$ cat config.mk
export PLATFORM = asap7
export DESIGN_NAME = fifo_rd_packer
export DESIGN_NICKNAME = d
export VERILOG_FILES = /design/src/rtl/fifo_rd_packer.sv
export SDC_FILE = /design/constraint.sdc
export NUM_CORES = 1
export LEC_CHECK = 0
export BUFFER_PORTS_ARGS = -buffer_cell BUFx2_ASAP7_75t_R
export CAP_MARGIN = 20
export CORE_ASPECT_RATIO = 0.75
export CORE_UTILIZATION = 60
export CORNER = BC
export DETAILED_ROUTE_END_ITERATION = 6
export HOLD_SLACK_MARGIN = 12.0
export PLACE_DENSITY = 0.85
export SYNTH_ARGS = -nofsm -noshare
export SYNTH_HDL_FRONTEND = slang
export SYNTH_SLANG_ARGS = --single-unit
$ cat constraint.sdc
# times in ps, capacitances in fF
create_clock -name r_clk -period 320 [get_ports r_clk]
set_input_delay 48 -clock r_clk [delete_from_list [all_inputs] [get_ports r_clk]]
set_output_delay 48 -clock r_clk [all_outputs]
set_load 1 [all_outputs]
$ cat src/rtl/fifo_rd_packer.sv
// Read-domain consumer of the async FIFO: pops narrow entries and packs LANES of them
// into one wide valid/ready word, with flush emitting a keep-masked partial word.
module fifo_rd_packer #(
  parameter int WIDTH = 8,
  parameter int LANES = 4,
  parameter int CNT_W = $clog2(LANES) + 1
) (
  input  logic                   r_clk,
  input  logic                   r_rst,
  input  logic                   fifo_empty,
  input  logic [WIDTH-1:0]       fifo_data,
  output logic                   fifo_rd,
  input  logic                   flush,
  output logic                   m_valid,
  input  logic                   m_ready,
  output logic [WIDTH*LANES-1:0] m_data,
  output logic [LANES-1:0]       m_keep,
  output logic                   m_last
);

  localparam logic [CNT_W-1:0] FULL = CNT_W'(LANES);

  logic [LANES-1:0][WIDTH-1:0] acc;
  logic [LANES-1:0][WIDTH-1:0] acc_n;
  logic [LANES-1:0][WIDTH-1:0] out_word;
  logic [CNT_W-1:0]            acc_cnt;
  logic [CNT_W-1:0]            cnt_cap;
  logic [LANES-1:0]            keep_n;
  logic                        rd_pend;
  logic                        flush_pend;
  logic                        out_free;
  logic                        full_now;
  logic                        drain;
  logic                        emit;
  logic                        flush_done;

  function automatic logic [LANES-1:0] lane_mask(input logic [CNT_W-1:0] cnt);
    logic [LANES-1:0] m;
    for (int i = 0; i < LANES; i++) m[i] = (CNT_W'(i) < cnt);
    return m;
  endfunction

  // cnt_cap is the lane count after this edge's capture; in-flight entries count as owned
  assign out_free   = !m_valid || m_ready;
  assign cnt_cap    = acc_cnt + CNT_W'(rd_pend);
  assign full_now   = (cnt_cap == FULL);
  assign drain      = flush_pend && !rd_pend;
  assign emit       = out_free && (full_now || (drain && acc_cnt != '0));
  assign flush_done = flush_pend && out_free && (full_now || drain);
  assign fifo_rd    = !r_rst && !fifo_empty && !flush_pend && (cnt_cap < FULL);
  assign keep_n     = lane_mask(cnt_cap);

  // Capturing entry bypasses into the outgoing word; unused lanes are zeroed
  always_comb begin
    acc_n    = acc;
    out_word = '0;
    for (int i = 0; i < LANES; i++) begin
      if (rd_pend && acc_cnt == CNT_W'(i)) acc_n[i] = fifo_data;
      if (keep_n[i]) out_word[i] = acc_n[i];
    end
  end

  // Accumulator stage -> output register stage
  always_ff @(posedge r_clk) begin
    if (r_rst) begin
      acc        <= '0;
      acc_cnt    <= '0;
      rd_pend    <= 1'b0;
      flush_pend <= 1'b0;
      m_valid    <= 1'b0;
      m_data     <= '0;
      m_keep     <= '0;
      m_last     <= 1'b0;
    end else begin
      rd_pend <= fifo_rd;
      acc     <= acc_n;
      acc_cnt <= emit ? '0 : cnt_cap;
      if (flush_pend) flush_pend <= !flush_done;
      else            flush_pend <= flush;
      if (emit) begin
        m_valid <= 1'b1;
        m_data  <= out_word;
        m_keep  <= keep_n;
        m_last  <= flush_pend;
      end else if (m_ready) begin
        m_valid <= 1'b0;
      end
    end
  end

endmodule
==> run summary, run 1 <==
status = finished clean
vias in the first global route = 2472
crit share post-route = 81.52%
Total Wirelength = 762 um
Min Hold Slack = 18.80 ps
most frequent cells in the layout = DFFHQNx1 (75), BUFx2 (62), INVx1 (41), NAND2x1 (34), OA211x2 (34)
drt pass-1 iters = 4
XOR/XNOR share of the synthesized area = 0.7695%
Nets = 338
Die Area = 107.2 sq um
Rows = 26
Worst setup endpoint = fifo_rd
Worst Tran Pin Value = 105.7 ps
warnings from Yosys = 1
maximum buffer depth of the clock tree = 2
Compound-Gate Fraction of Synth Area = 22.11%
GRT Total Usage = 8.788%
CTS tree = done
R2R Path Start = acc_cnt[0]$_SDFF_PP0_
Mean Syn Cell Area = 0.1478 sq um
total gr overflow = 0
CTS resizes = 0
Seq pwr share = 57.3%
Crit. End Element = output port
Syn Std Cell Area = 41.68 sq um
Multi-input gate area = 15.02 sq um
Worst Hold Class = input port to register
maximum clock rate = 3834 MHz
Post-DP Area = 44.26 sq um
Psw = 161.4 uW
commonest non-fill, non-tap cell in the layout = DFFHQNx1
initial DRC count = 113
LEAKAGE = 28.90 nW
crit path launch = rd_pend$_SDFF_PP0_
H-tree levels = 3
Syn Inst Count = 282
critical path arrival = 213 ps
synthesis-to-finish area growth = 10.32%
synthesized flop and latch total = 75
drt drc = 0
Slew Viols, Final = 0
Setup TNS = 0 ps
largest family of logic cells by synthesized area = compound AO/OA/AOI/OAI gates
synth unique cells = 29
IO buf count = 51
IO Pins = 52
combinational cell fraction of total power = 6.4%
antenna viol nets, final = 0
Vias/cell = 7.309
Hold Vio Cnt, Final = 0
pwr dens = 13920 nW/um^2
internal power = 478.8 uW
worst clock skew = 4.302 ps
post-synthesis adder-cell area fraction = 0%
RSZ-0062 raised after global routing = false
WS Path Type = register to output port
Seq. cell area = 21.87 sq um
TritonCTS Sinks = 75
hpwl dp = 516.7 um
vias = 2792
worst r2r path cells = 5
Max Cap Viol = 0
placeable core area = 67.10 sq um
Setup crit start kind = register
routed length per placed instance = 1.995 um
CP max FO = 12
worst r2r dst = m_data[4]$_SDFFE_PP0P_
RD Place Congestion = 0.5294
Core Util, Final = 68.54%
ratio of cells with drive above 1 in the final layout = 38.79%
Total Power = 640.2 uW
endpoints failing setup = 0
number of fill cells = 327
Worst Min Path Start = fifo_empty
Seq/Total Area, Yosys = 52.47%
Die X = 11.62 um
Initial Util = 62.12%
Clk pwr share = 36.2%
first-pass GRT wire length = 1190 um
Clock Latency Late Sink = 47 ps
Mapped Nets = 295
Sw Share = 25.21%
clock root buffer = BUFx2
Die Y = 9.218 um
n_diodes = 0
CTS buffer count = 9
Req. time, crit path = 272 ps
Worst R2R Setup Slack = 101 ps
largest net degree at the start of global routing = 38
maximum VDD drop = 5.005 mV
cell area after layout = 45.99 sq um
CTS clock-pin slew for the worst setup and hold paths = 27 ps
Tmin final = 260.9 ps
area share of and/or/nand/nor cells after synthesis = 13.15%
Slew HR = 66.97%
-- logic make-up (layout without fill, tap and decap cells) --
group / after synthesis / in the layout
and+or+nand+nor: 59 / 59
AOI/OAI and AO/OA: 80 / 80
xor gates and xnor gates: 2 / 2
DFF: 75 / 75
buffers and inverters: 66 / 114
-- worst min path at each step --
| stage | end | slack (ps) | cells after the start |
|---|---|---|---|
| after floorplan | m_valid$_SDFFE_PP0P_ | 43 | 1 |
| after global placement | m_data[27]$_SDFFE_PP0P_ | 43 | 2 |
| after detailed placement | m_data[26]$_SDFFE_PP0P_ | 43 | 2 |
| after CTS | rd_pend$_SDFF_PP0_ | 17 | 3 |
| after global routing | rd_pend$_SDFF_PP0_ | 16 | 3 |
| final | rd_pend$_SDFF_PP0_ | 19 | 3 |
-- state kept, by name (all words and copies together) (netlist names) --
| signal | cells |
|---|---|
| acc | 32 |
| m_data | 32 |
| m_keep | 4 |
| acc_cnt | 3 |
| flush_pend | 1 |
| m_last | 1 |
| m_valid | 1 |
| rd_pend | 1 |
-- cells in the mapped netlist --
master     n  area, sq um
AND2x2     2       0.1750
AND3x1     3       0.2624
AND3x2     1       0.1021
AND4x1     1       0.1021
AO21x1     3       0.2624
AO32x1    32        3.732
AOI21x1    1       0.1166
BUFx12f    3       0.7873
BUFx2      8       0.5832
BUFx3      1      0.08748
BUFx4f     1       0.1166
BUFx6f     8        1.166
DFFHQNx1  75        21.87
INVx1     41        1.793
INVx2      2       0.1166
INVx3      2       0.1458
NAND2x1   34        2.974
NAND2x2    2       0.2916
NOR2x1     6       0.5249
NOR2x2     2       0.2916
OA211x2   34        3.966
OA21x2     9       0.9185
OA31x2     1       0.2187
OR2x2      1      0.08748
OR3x1      3       0.2624
OR3x2      1       0.1021
OR4x1      3       0.3062
XNOR2x2    1       0.1604
XOR2x2     1       0.1604
-- critical path, stage by stage, from the launching register on --
cell and delay [ps]:
DFFHQNx1 66, OR3x1 34, XNOR2x2 34, NOR2x1 14
BUFx2 16
-- metal layers --
metal  wire length [um]  track usage, %  part of all wire, %
M2                  286           19.69                   38
M3                  349           15.96                   46
M4                  100           4.785                   13
M5                   25           2.826                  3.3
M6                    0               0                    0
M7                    0               0                    0
-- power by group through the flow --
| stage | sequential [mW] | combinational (mW) | clock [mW] |
|---|---|---|---|
| floorplan | 0.378 | 0.0388 | 0 |
| global placement | 0.381 | 0.0398 | 0 |
| detailed placement | 0.381 | 0.0402 | 0 |
| CTS | 0.367 | 0.0407 | 0.232 |
| global route | 0.368 | 0.0426 | 0.242 |
| finish | 0.367 | 0.0411 | 0.232 |
-- per-stage QoR --
| step | instances | setup WS [ps] |
|---|---|---|
| 2_1_floorplan | 282 | 135.6 |
| 3_3_place_gp | 365 | 102.3 |
| 3_5_place_dp | 365 | 99.29 |
| 4_1_cts | 382 | 58.07 |
| 5_1_grt | 382 | 51.78 |
| 6_report | 382 | 59.14 |
-- final cells by class --
| cell class | count | area share, % |
|---|---|---|
| flip-flops and latches | 75 | 47.56 |
| multi-input cells | 141 | 32.66 |
| repair buffers | 53 | 8.434 |
| inverters | 45 | 4.471 |
| well taps | 52 | 3.297 |
| clock buffers | 12 | 2.790 |
| clock inverters | 4 | 0.7926 |
-- what timing repair did --
item,4_1_cts,5_1_grt
hold buffers,1,0
hold endpoints to repair,1,0
setup buffers,0,0
Power figures use the tool's default switching activity.
==> run 2: changes to the inputs <==
--- a/config.mk
+++ b/config.mk
@@ -5,14 +5,15 @@
 export SDC_FILE = /design/constraint.sdc
 export NUM_CORES = 1
 export LEC_CHECK = 0
+export ABC_AREA = 1
 export BUFFER_PORTS_ARGS = -buffer_cell BUFx2_ASAP7_75t_R
 export CAP_MARGIN = 20
 export CORE_ASPECT_RATIO = 0.75
-export CORE_UTILIZATION = 60
+export CORE_UTILIZATION = 58
 export CORNER = BC
 export DETAILED_ROUTE_END_ITERATION = 6
 export HOLD_SLACK_MARGIN = 12.0
-export PLACE_DENSITY = 0.85
+export PLACE_DENSITY = 0.81
 export SYNTH_ARGS = -nofsm -noshare
 export SYNTH_HDL_FRONTEND = slang
 export SYNTH_SLANG_ARGS = --single-unit
==> constraint.sdc (replaced) <==
# times in ps, capacitances in fF
create_clock -name r_clk -period 250 [get_ports r_clk]
set_input_delay 37.5 -clock r_clk [delete_from_list [all_inputs] [get_ports r_clk]]
set_output_delay 37.5 -clock r_clk [all_outputs]
set_load 1 [all_outputs]
==> run summary, run 2 <==
synthesized flop and latch total = 75 (unchanged)
Worst Tran Pin Value = 123.3 ps (was 105.7 ps)
ys flop type = DFFHQNx1 (unchanged)
XOR/XNOR share of the synthesized area = 0.6084% (was 0.7695%)
Hold Vio Cnt, Final = 0 (unchanged)
Total Power = 1.066 mW (was 640.2 uW)
Die Area = 133.4 sq um (was 107.2 sq um)
Die Y = 10.26 um (was 9.218 um)
antenna viol nets, final = 0 (unchanged)
Setup TNS = 0 ps (unchanged)
Setup crit start kind = register (unchanged)
Worst Min Path Start = flush (was fifo_empty)
Post-DP Area = 57.84 sq um (was 44.26 sq um)
Slew HR = 61.46% (was 66.97%)
clock root buffer = BUFx4 (was BUFx2)
area share of and/or/nand/nor cells after synthesis = 32.02% (was 13.15%)
drt drc = 0 (unchanged)
crit path launch = acc_cnt[0]$_SDFF_PP0_ (was rd_pend$_SDFF_PP0_)
crit share post-route = 96.52%
H-tree levels = 3 (unchanged)
CTS clock-pin slew for the worst setup and hold paths = 20 ps (was 27 ps)
pwr dens = 17120 nW/um^2 (was 13920 nW/um^2)
Total Wirelength = 877 um (was 762 um)
Synth area leaders = DFFHQNx1 (41%), NOR2x1 (12%), AOI21x1 (10%), NAND3x1 (8.2%), NAND2x1 (7.8%) (was DFFHQNx1 (52%), OA211x2 (9.5%), AO32x1 (9.0%), NAND2x1 (7.1%), INVx1 (4.3%))
Mapped Nets = 415 (was 295)
Nets = 485 (was 338)
Async SR Flop Fraction = 0% (unchanged)
Initial Util = 59.38% (was 62.12%)
ratio of cells with drive above 1 in the final layout = 22.64% (was 38.79%)
maximum clock rate = 4144 MHz
first-pass GRT wire length = 1441 um (was 1190 um)
LEAKAGE = 37.35 nW (was 28.90 nW)
worst clock skew = 3.176 ps (was 4.302 ps)
Clock Latency Late Sink = 48 ps (was 47 ps)
routed length per placed instance = 1.633 um (was 1.995 um)
placeable core area = 88.79 sq um (was 67.10 sq um)
Multi-input gate area = 26.70 sq um (was 15.02 sq um)
synthesis-to-finish area growth = 18.09% (was 10.32%)
largest net degree at the start of global routing = 39 (was 38)
critical path arrival = 204 ps (was 213 ps)
Worst Hold Class = input port to register (unchanged)
drt pass-1 iters = 2 (was 4)
Seq/Total Area, Yosys = 41.48% (was 52.47%)
initial DRC count = 59 (was 113)
biggest regs = acc (32), m_data (32), m_keep (4) (unchanged)
CP max FO = 7 (was 12)
warnings from Yosys = 1 (unchanged)
endpoints failing setup = 0 (unchanged)
IO Pins = 52 (unchanged)
number of fill cells = 446 (was 327)
CTS buffer count = 9 (unchanged)
Syn Inst Count = 402 (was 282)
RD Place Congestion = 0.5289 (was 0.5294)
Rows = 30 (was 26)
CTS tree = done (unchanged)
IO buf count = 51 (unchanged)
Tmin final = 241.3 ps
n_diodes = 0 (unchanged)
maximum VDD drop = 10.05 mV (was 5.005 mV)
Vias/cell = 6.305 (was 7.309)
Crit. End Element = output port (unchanged)
synth unique cells = 22 (was 29)
TritonCTS Sinks = 75 (unchanged)
Req. time, crit path = 213 ps (was 272 ps)
maximum buffer depth of the clock tree = 2 (unchanged)
R2R Path Start = acc_cnt[2]$_SDFF_PP0_ (was acc_cnt[0]$_SDFF_PP0_)
Die X = 13.01 um (was 11.62 um)
post-synthesis adder-cell area fraction = 0% (unchanged)
cell area after layout = 62.26 sq um (was 45.99 sq um)
status = finished clean (unchanged)
cell taking the most area after synthesis = DFFHQNx1 (unchanged)
Mean Syn Cell Area = 0.1311 sq um (was 0.1478 sq um)
most frequent cell after synthesis = DFFHQNx1 (unchanged)
total gr overflow = 0 (unchanged)
Compound-Gate Fraction of Synth Area = 18.00% (was 22.11%)
hpwl dp = 613.2 um (was 516.7 um)
share of the synthesized area in the top cell type = 41.48% (was 52.47%)
Slew Viols, Final = 0 (unchanged)
Seq. cell area = 21.88 sq um (was 21.87 sq um)
GRT Total Usage = 8.485% (was 8.788%)
largest family of logic cells by synthesized area = simple AND/OR/NAND/NOR gates (was compound AO/OA/AOI/OAI gates)
Syn Std Cell Area = 52.72 sq um (was 41.68 sq um)
Synth top cells by count = DFFHQNx1 (75), NOR2x1 (74), INVx1 (55) (was DFFHQNx1 (75), INVx1 (41), NAND2x1 (34), OA211x2 (34), AO32x1 (32))
vias in the first global route = 3230 (was 2472)
vias = 3386 (was 2792)
most frequent cells in the layout = NOR2x1 (74), DFFHQNx1 (74), BUFx2 (61), INVx1 (55) (was DFFHQNx1 (75), BUFx2 (62), INVx1 (41), NAND2x1 (34), OA211x2 (34))
RSZ-0062 raised after global routing = false (unchanged)
Max Cap Viol = 0 (unchanged)
WS Path Type = register to output port (unchanged)
==> run 2: cell types whose count changed after synthesis, sizes merged, moves of 8 or more <==
cell	delta
AO32	-32
AOI21	+46
INV	+12
NAND2	+13
NAND3	+27
NOR2	+69
OA21	-8
OA211	-34
OAI21	+29
==> run 2: power breakdown <==
group	internal, mW	switching (mW)
clock network	0.331	0.180
registers	0.462	0.00633
logic	0.0268	0.0591
total	0.820	0.246
==> run 2: what timing repair did <==
| item | in CTS | in global routing |
|---|---|---|
| hold endpoints to repair | 10 | 0 |
| pin swaps | 0 | 1 |
| gates resized for setup | 1 | 0 |
| setup buffers | 0 | 4 |
| hold buffers | 10 | 0 |
| setup endpoints to repair | 1 | 1 |
==> run 2: through the flow <==
step / setup slack (ps) / util, % / hold WS (ps) / instances
final: 8.702 / 70.11 / 14.34 / 537
after global routing: 1.205 / 70.11 / 14.50 / 537
after CTS: 1.279 / 69.72 / 14.38 / 533
after detailed placement: 9.076 / 65.14 / 35.03 / 507
after global placement: 15.28 / 65.14 / 34.64 / 507
after floorplan: 14.18 / - / 34.06 / 402
==> run 2: cell type report <==
class                   instances  share of cell area [%]
inverters                      57                   4.052
flip-flops and latches         75                   35.15
multi-input cells             250                   42.88
well taps                      60                   2.810
clock buffers                  14                   4.660
clock inverters                 2                  0.6792
repair buffers                 79                   9.766
==> run 2: path summary, 6_finish.rpt <==
path	endpoint	slack, ps	depth (start not counted)
worst max-delay path	fifo_rd	9	6
worst min register to register	m_data[26]$_SDFFE_PP0P_	35	1
worst min-delay path	flush_pend$_SDFF_PP0_	14	4
worst max register to register	m_data[22]$_SDFFE_PP0P_	18	7
==> run 2: cells by family after synthesis <==
kind of cell           Yosys count
AO/OA/AOI/OAI                   82
buffers and inverters           77
AND/OR/NAND/NOR                166
XOR/XNOR                         2
flip-flops                      75
==> run 2: worst max-delay path: stages, from the launching register on <==
cell and delay [ps]:
DFFHQNx2 55, NOR2x2 21, INVx2 14, NOR2x2 11
NOR2x2 16, AND4x1 24, BUFx2 14
==> run 2: routing by layer <==
layer	part of all wire [%]	vias up	GRT usage, %	routed length [um]
M3	47	155	15.91	410
M6	0	0	0	0
M5	3.6	0	2.657	32
M2	42	1797	19.63	365
M1	-	1395	-	-
M7	0	-	0	0
M4	7.6	39	3.382	67
==> run 3: changes to the inputs <==
--- a/config.mk
+++ b/config.mk
@@ -7,13 +7,12 @@
 export LEC_CHECK = 0
 export ABC_AREA = 1
 export BUFFER_PORTS_ARGS = -buffer_cell BUFx2_ASAP7_75t_R
-export CAP_MARGIN = 20
 export CORE_ASPECT_RATIO = 0.75
 export CORE_UTILIZATION = 58
 export CORNER = BC
 export DETAILED_ROUTE_END_ITERATION = 6
 export HOLD_SLACK_MARGIN = 12.0
-export PLACE_DENSITY = 0.81
+export PLACE_DENSITY = 0.9
 export SYNTH_ARGS = -nofsm -noshare
 export SYNTH_HDL_FRONTEND = slang
 export SYNTH_SLANG_ARGS = --single-unit
==> run summary, run 3 (synthesized netlist as in run 2, its figures left out) <==
LEAKAGE = 36.80 nW (was 37.35 nW)
Setup TNS = 0 ps (unchanged)
ratio of cells with drive above 1 in the final layout = 23.01% (was 22.64%)
Worst Hold Class = input port to register (unchanged)
drt pass-1 iters = 3 (was 2)
crit-path cells = NOR2x2, INVx2, NOR2x2, NOR2x2, AND4x1, BUFx2 (unchanged)
IO Pins = 52 (unchanged)
Die Area = 133.4 sq um (unchanged)
hpwl dp = 632.3 um (was 613.2 um)
Clock Latency Late Sink = 48 ps (about the same)
RSZ-0062 raised after global routing = false (unchanged)
Req. time, crit path = 213 ps (about the same)
H-tree levels = 3 (unchanged)
crit share post-route = 97.14% (was 96.52%)
R2R Path Start = acc_cnt[0]$_SDFF_PP0_ (was acc_cnt[2]$_SDFF_PP0_)
maximum clock rate = 4118 MHz (was 4144 MHz)
CTS buffer count = 9 (unchanged)
Die X = 13.01 um (unchanged)
Worst Path Buf+Inv = 2 (unchanged)
CP delay by family, top = simple AND/OR/NAND/NOR gates (unchanged)
Tmin final = 242.9 ps (was 241.3 ps)
critical path arrival = 205 ps (was 204 ps)
worst r2r path cells = 8 (was 7)
WHS Path Cells = 4 (unchanged)
CTS tree = done (unchanged)
Crit. End Element = output port (unchanged)
Slew Viols, Final = 0 (unchanged)
total gr overflow = 0 (unchanged)
routed length per placed instance = 1.608 um (was 1.633 um)
vias in the first global route = 3250 (was 3230)
initial DRC count = 50 (was 59)
placeable core area = 88.79 sq um (unchanged)
status = finished clean (unchanged)
TritonCTS Sinks = 75 (unchanged)
biggest regs = acc (32), m_data (32), m_keep (4) (unchanged)
antenna viol nets, final = 0 (unchanged)
endpoints failing setup = 0 (unchanged)
pwr dens = 15610 nW/um^2 (was 17120 nW/um^2)
maximum buffer depth of the clock tree = 2 (unchanged)
CTS clock-pin slew for the worst setup and hold paths = 19 ps (was 20 ps)
Total Wirelength = 865 um (was 877 um)
Setup crit start kind = register (unchanged)
most frequent cells in the layout = NOR2x1 (74), DFFHQNx1 (73), BUFx2 (62), INVx1 (55) (was NOR2x1 (74), DFFHQNx1 (74), BUFx2 (61), INVx1 (55))
GRT Total Usage = 8.525% (was 8.485%)
n_diodes = 0 (unchanged)
Initial Util = 59.38% (unchanged)
synthesis-to-finish area growth = 16.57% (was 18.09%)
WHS Endpoint = flush_pend$_SDFF_PP0_ (unchanged)
Vias/cell = 6.199 (was 6.305)
IO buf count = 51 (unchanged)
vias = 3335 (was 3386)
Rows = 30 (unchanged)
largest net degree at the start of global routing = 39 (unchanged)
Hold Vio Cnt, Final = 0 (unchanged)
worst clock skew = 3.146 ps (was 3.176 ps)
commonest non-fill, non-tap cell in the layout = NOR2x1
clock root buffer = BUFx4 (unchanged)
Nets = 486 (was 485)
WS Path Type = register to output port (unchanged)
CP max FO = 7 (unchanged)
Core Util, Final = 69.21% (was 70.11%)
drt drc = 0 (unchanged)
first-pass GRT wire length = 1440 um (was 1441 um)
max incr delay on CP = 54 ps (was 55 ps)
worst r2r dst = m_data[1]$_SDFFE_PP0P_ (was m_data[22]$_SDFFE_PP0P_)
Worst R2R Setup Slack = 10 ps (was 18 ps)
Worst Tran Pin Value = 136.2 ps (was 123.3 ps)
Slew HR = 57.43% (was 61.46%)
Worst Min Path Start = flush (unchanged)
Max Cap Viol = 0 (unchanged)
maximum VDD drop = 5.846 mV (was 10.05 mV)
Die Y = 10.26 um (unchanged)
RD Place Congestion = 0.5576 (was 0.5289)
slowest cell on the critical path = DFFHQNx2 (unchanged)
CP most frequent cell = NOR2x2 (unchanged)
==> run 3: changes by cell type in the layout (fill, tap and decap cells not counted) <==
cell,previous run,this run
BUFx24,4,2
CKINVDCx5p33,1,0
DFFHQNx1,74,73
DFFHQNx2,1,2
INVx5,1,0
INVx3,0,2
BUFx2,61,62
INVx6,0,1
BUFx6f,1,2
==> run 3: metrics by stage <==
step	hold slack (ps)	setup WS (ps)	cell area, sq um	total power [mW]	std cells
2_1_floorplan	34.06	14.18	52.72	0.5525	402
3_3_place_gp	34.70	11.70	57.90	0.5660	507
3_5_place_dp	34.94	2.953	57.90	0.5673	507
4_1_cts	14.50	3.245	61.02	0.9609	533
5_1_grt	14.80	0.9545	61.45	0.9774	538
6_report	15.03	7.140	61.45	0.9594	538
==> run 3: report_power, final <==
group | internal, mW | switching, mW | total, mW
Clock | 0.232 | 0.173 | 0.405
Combinational | 0.0270 | 0.0589 | 0.0859
Sequential | 0.462 | 0.00631 | 0.469
==> run 3: tightest hold or removal path, delay by kind of cell <==
family	cells	cell delay, ps
and+or+nand+nor	1	7
AOI/OAI and AO/OA	1	7
buffers and inverters	2	23
==> run 3: metal layers <==
layer,track usage (%),vias to the layer above,routed length [um],share of wire (%)
M2,19.55,1758,345,40
M3,16.24,146,409,47
M6,0,0,0,0
M1,-,1397,-,-
M5,2.333,0,30,3.5
M7,0,-,0,0
M4,3.533,34,79,9.1
==> run 3: how the worst max path moves through the flow <==
stage	from	end	slack [ps]	cells after the start
final	acc_cnt[0]$_SDFF_PP0_	fifo_rd	7	6
after floorplan	acc_cnt[0]$_SDFF_PP0_	m_data[0]$_SDFFE_PP0P_	14	10
after CTS	acc_cnt[0]$_SDFF_PP0_	fifo_rd	3	6
after detailed placement	acc_cnt[0]$_SDFF_PP0_	acc_cnt[2]$_SDFF_PP0_	3	8
after global placement	acc_cnt[0]$_SDFF_PP0_	acc_cnt[2]$_SDFF_PP0_	12	8
after global routing	acc_cnt[0]$_SDFF_PP0_	fifo_rd	1	6
==> run 3: layout make-up <==
| class | count | area (sq um) |
|---|---|---|
| Inverter | 57 | 2.522 |
| Clock buffer | 13 | 2.100 |
| Tap cell | 60 | 1.750 |
| Sequential cell | 75 | 21.90 |
| Fill cell | 421 | 27.34 |
| Timing Repair Buffer | 80 | 6.226 |
| Clock inverter | 3 | 0.2624 |
| Multi-Input combinational cell | 250 | 26.70 |
==> run 3: repair_timing <==
action | 4_1_cts | 5_1_grt
resized for setup | 2 | 0
pin swaps | 0 | 1
hold buffers | 10 | 0
hold endpoints to repair | 10 | 0
endpoints found under the setup margin | 1 | 4
setup buffers | 0 | 5
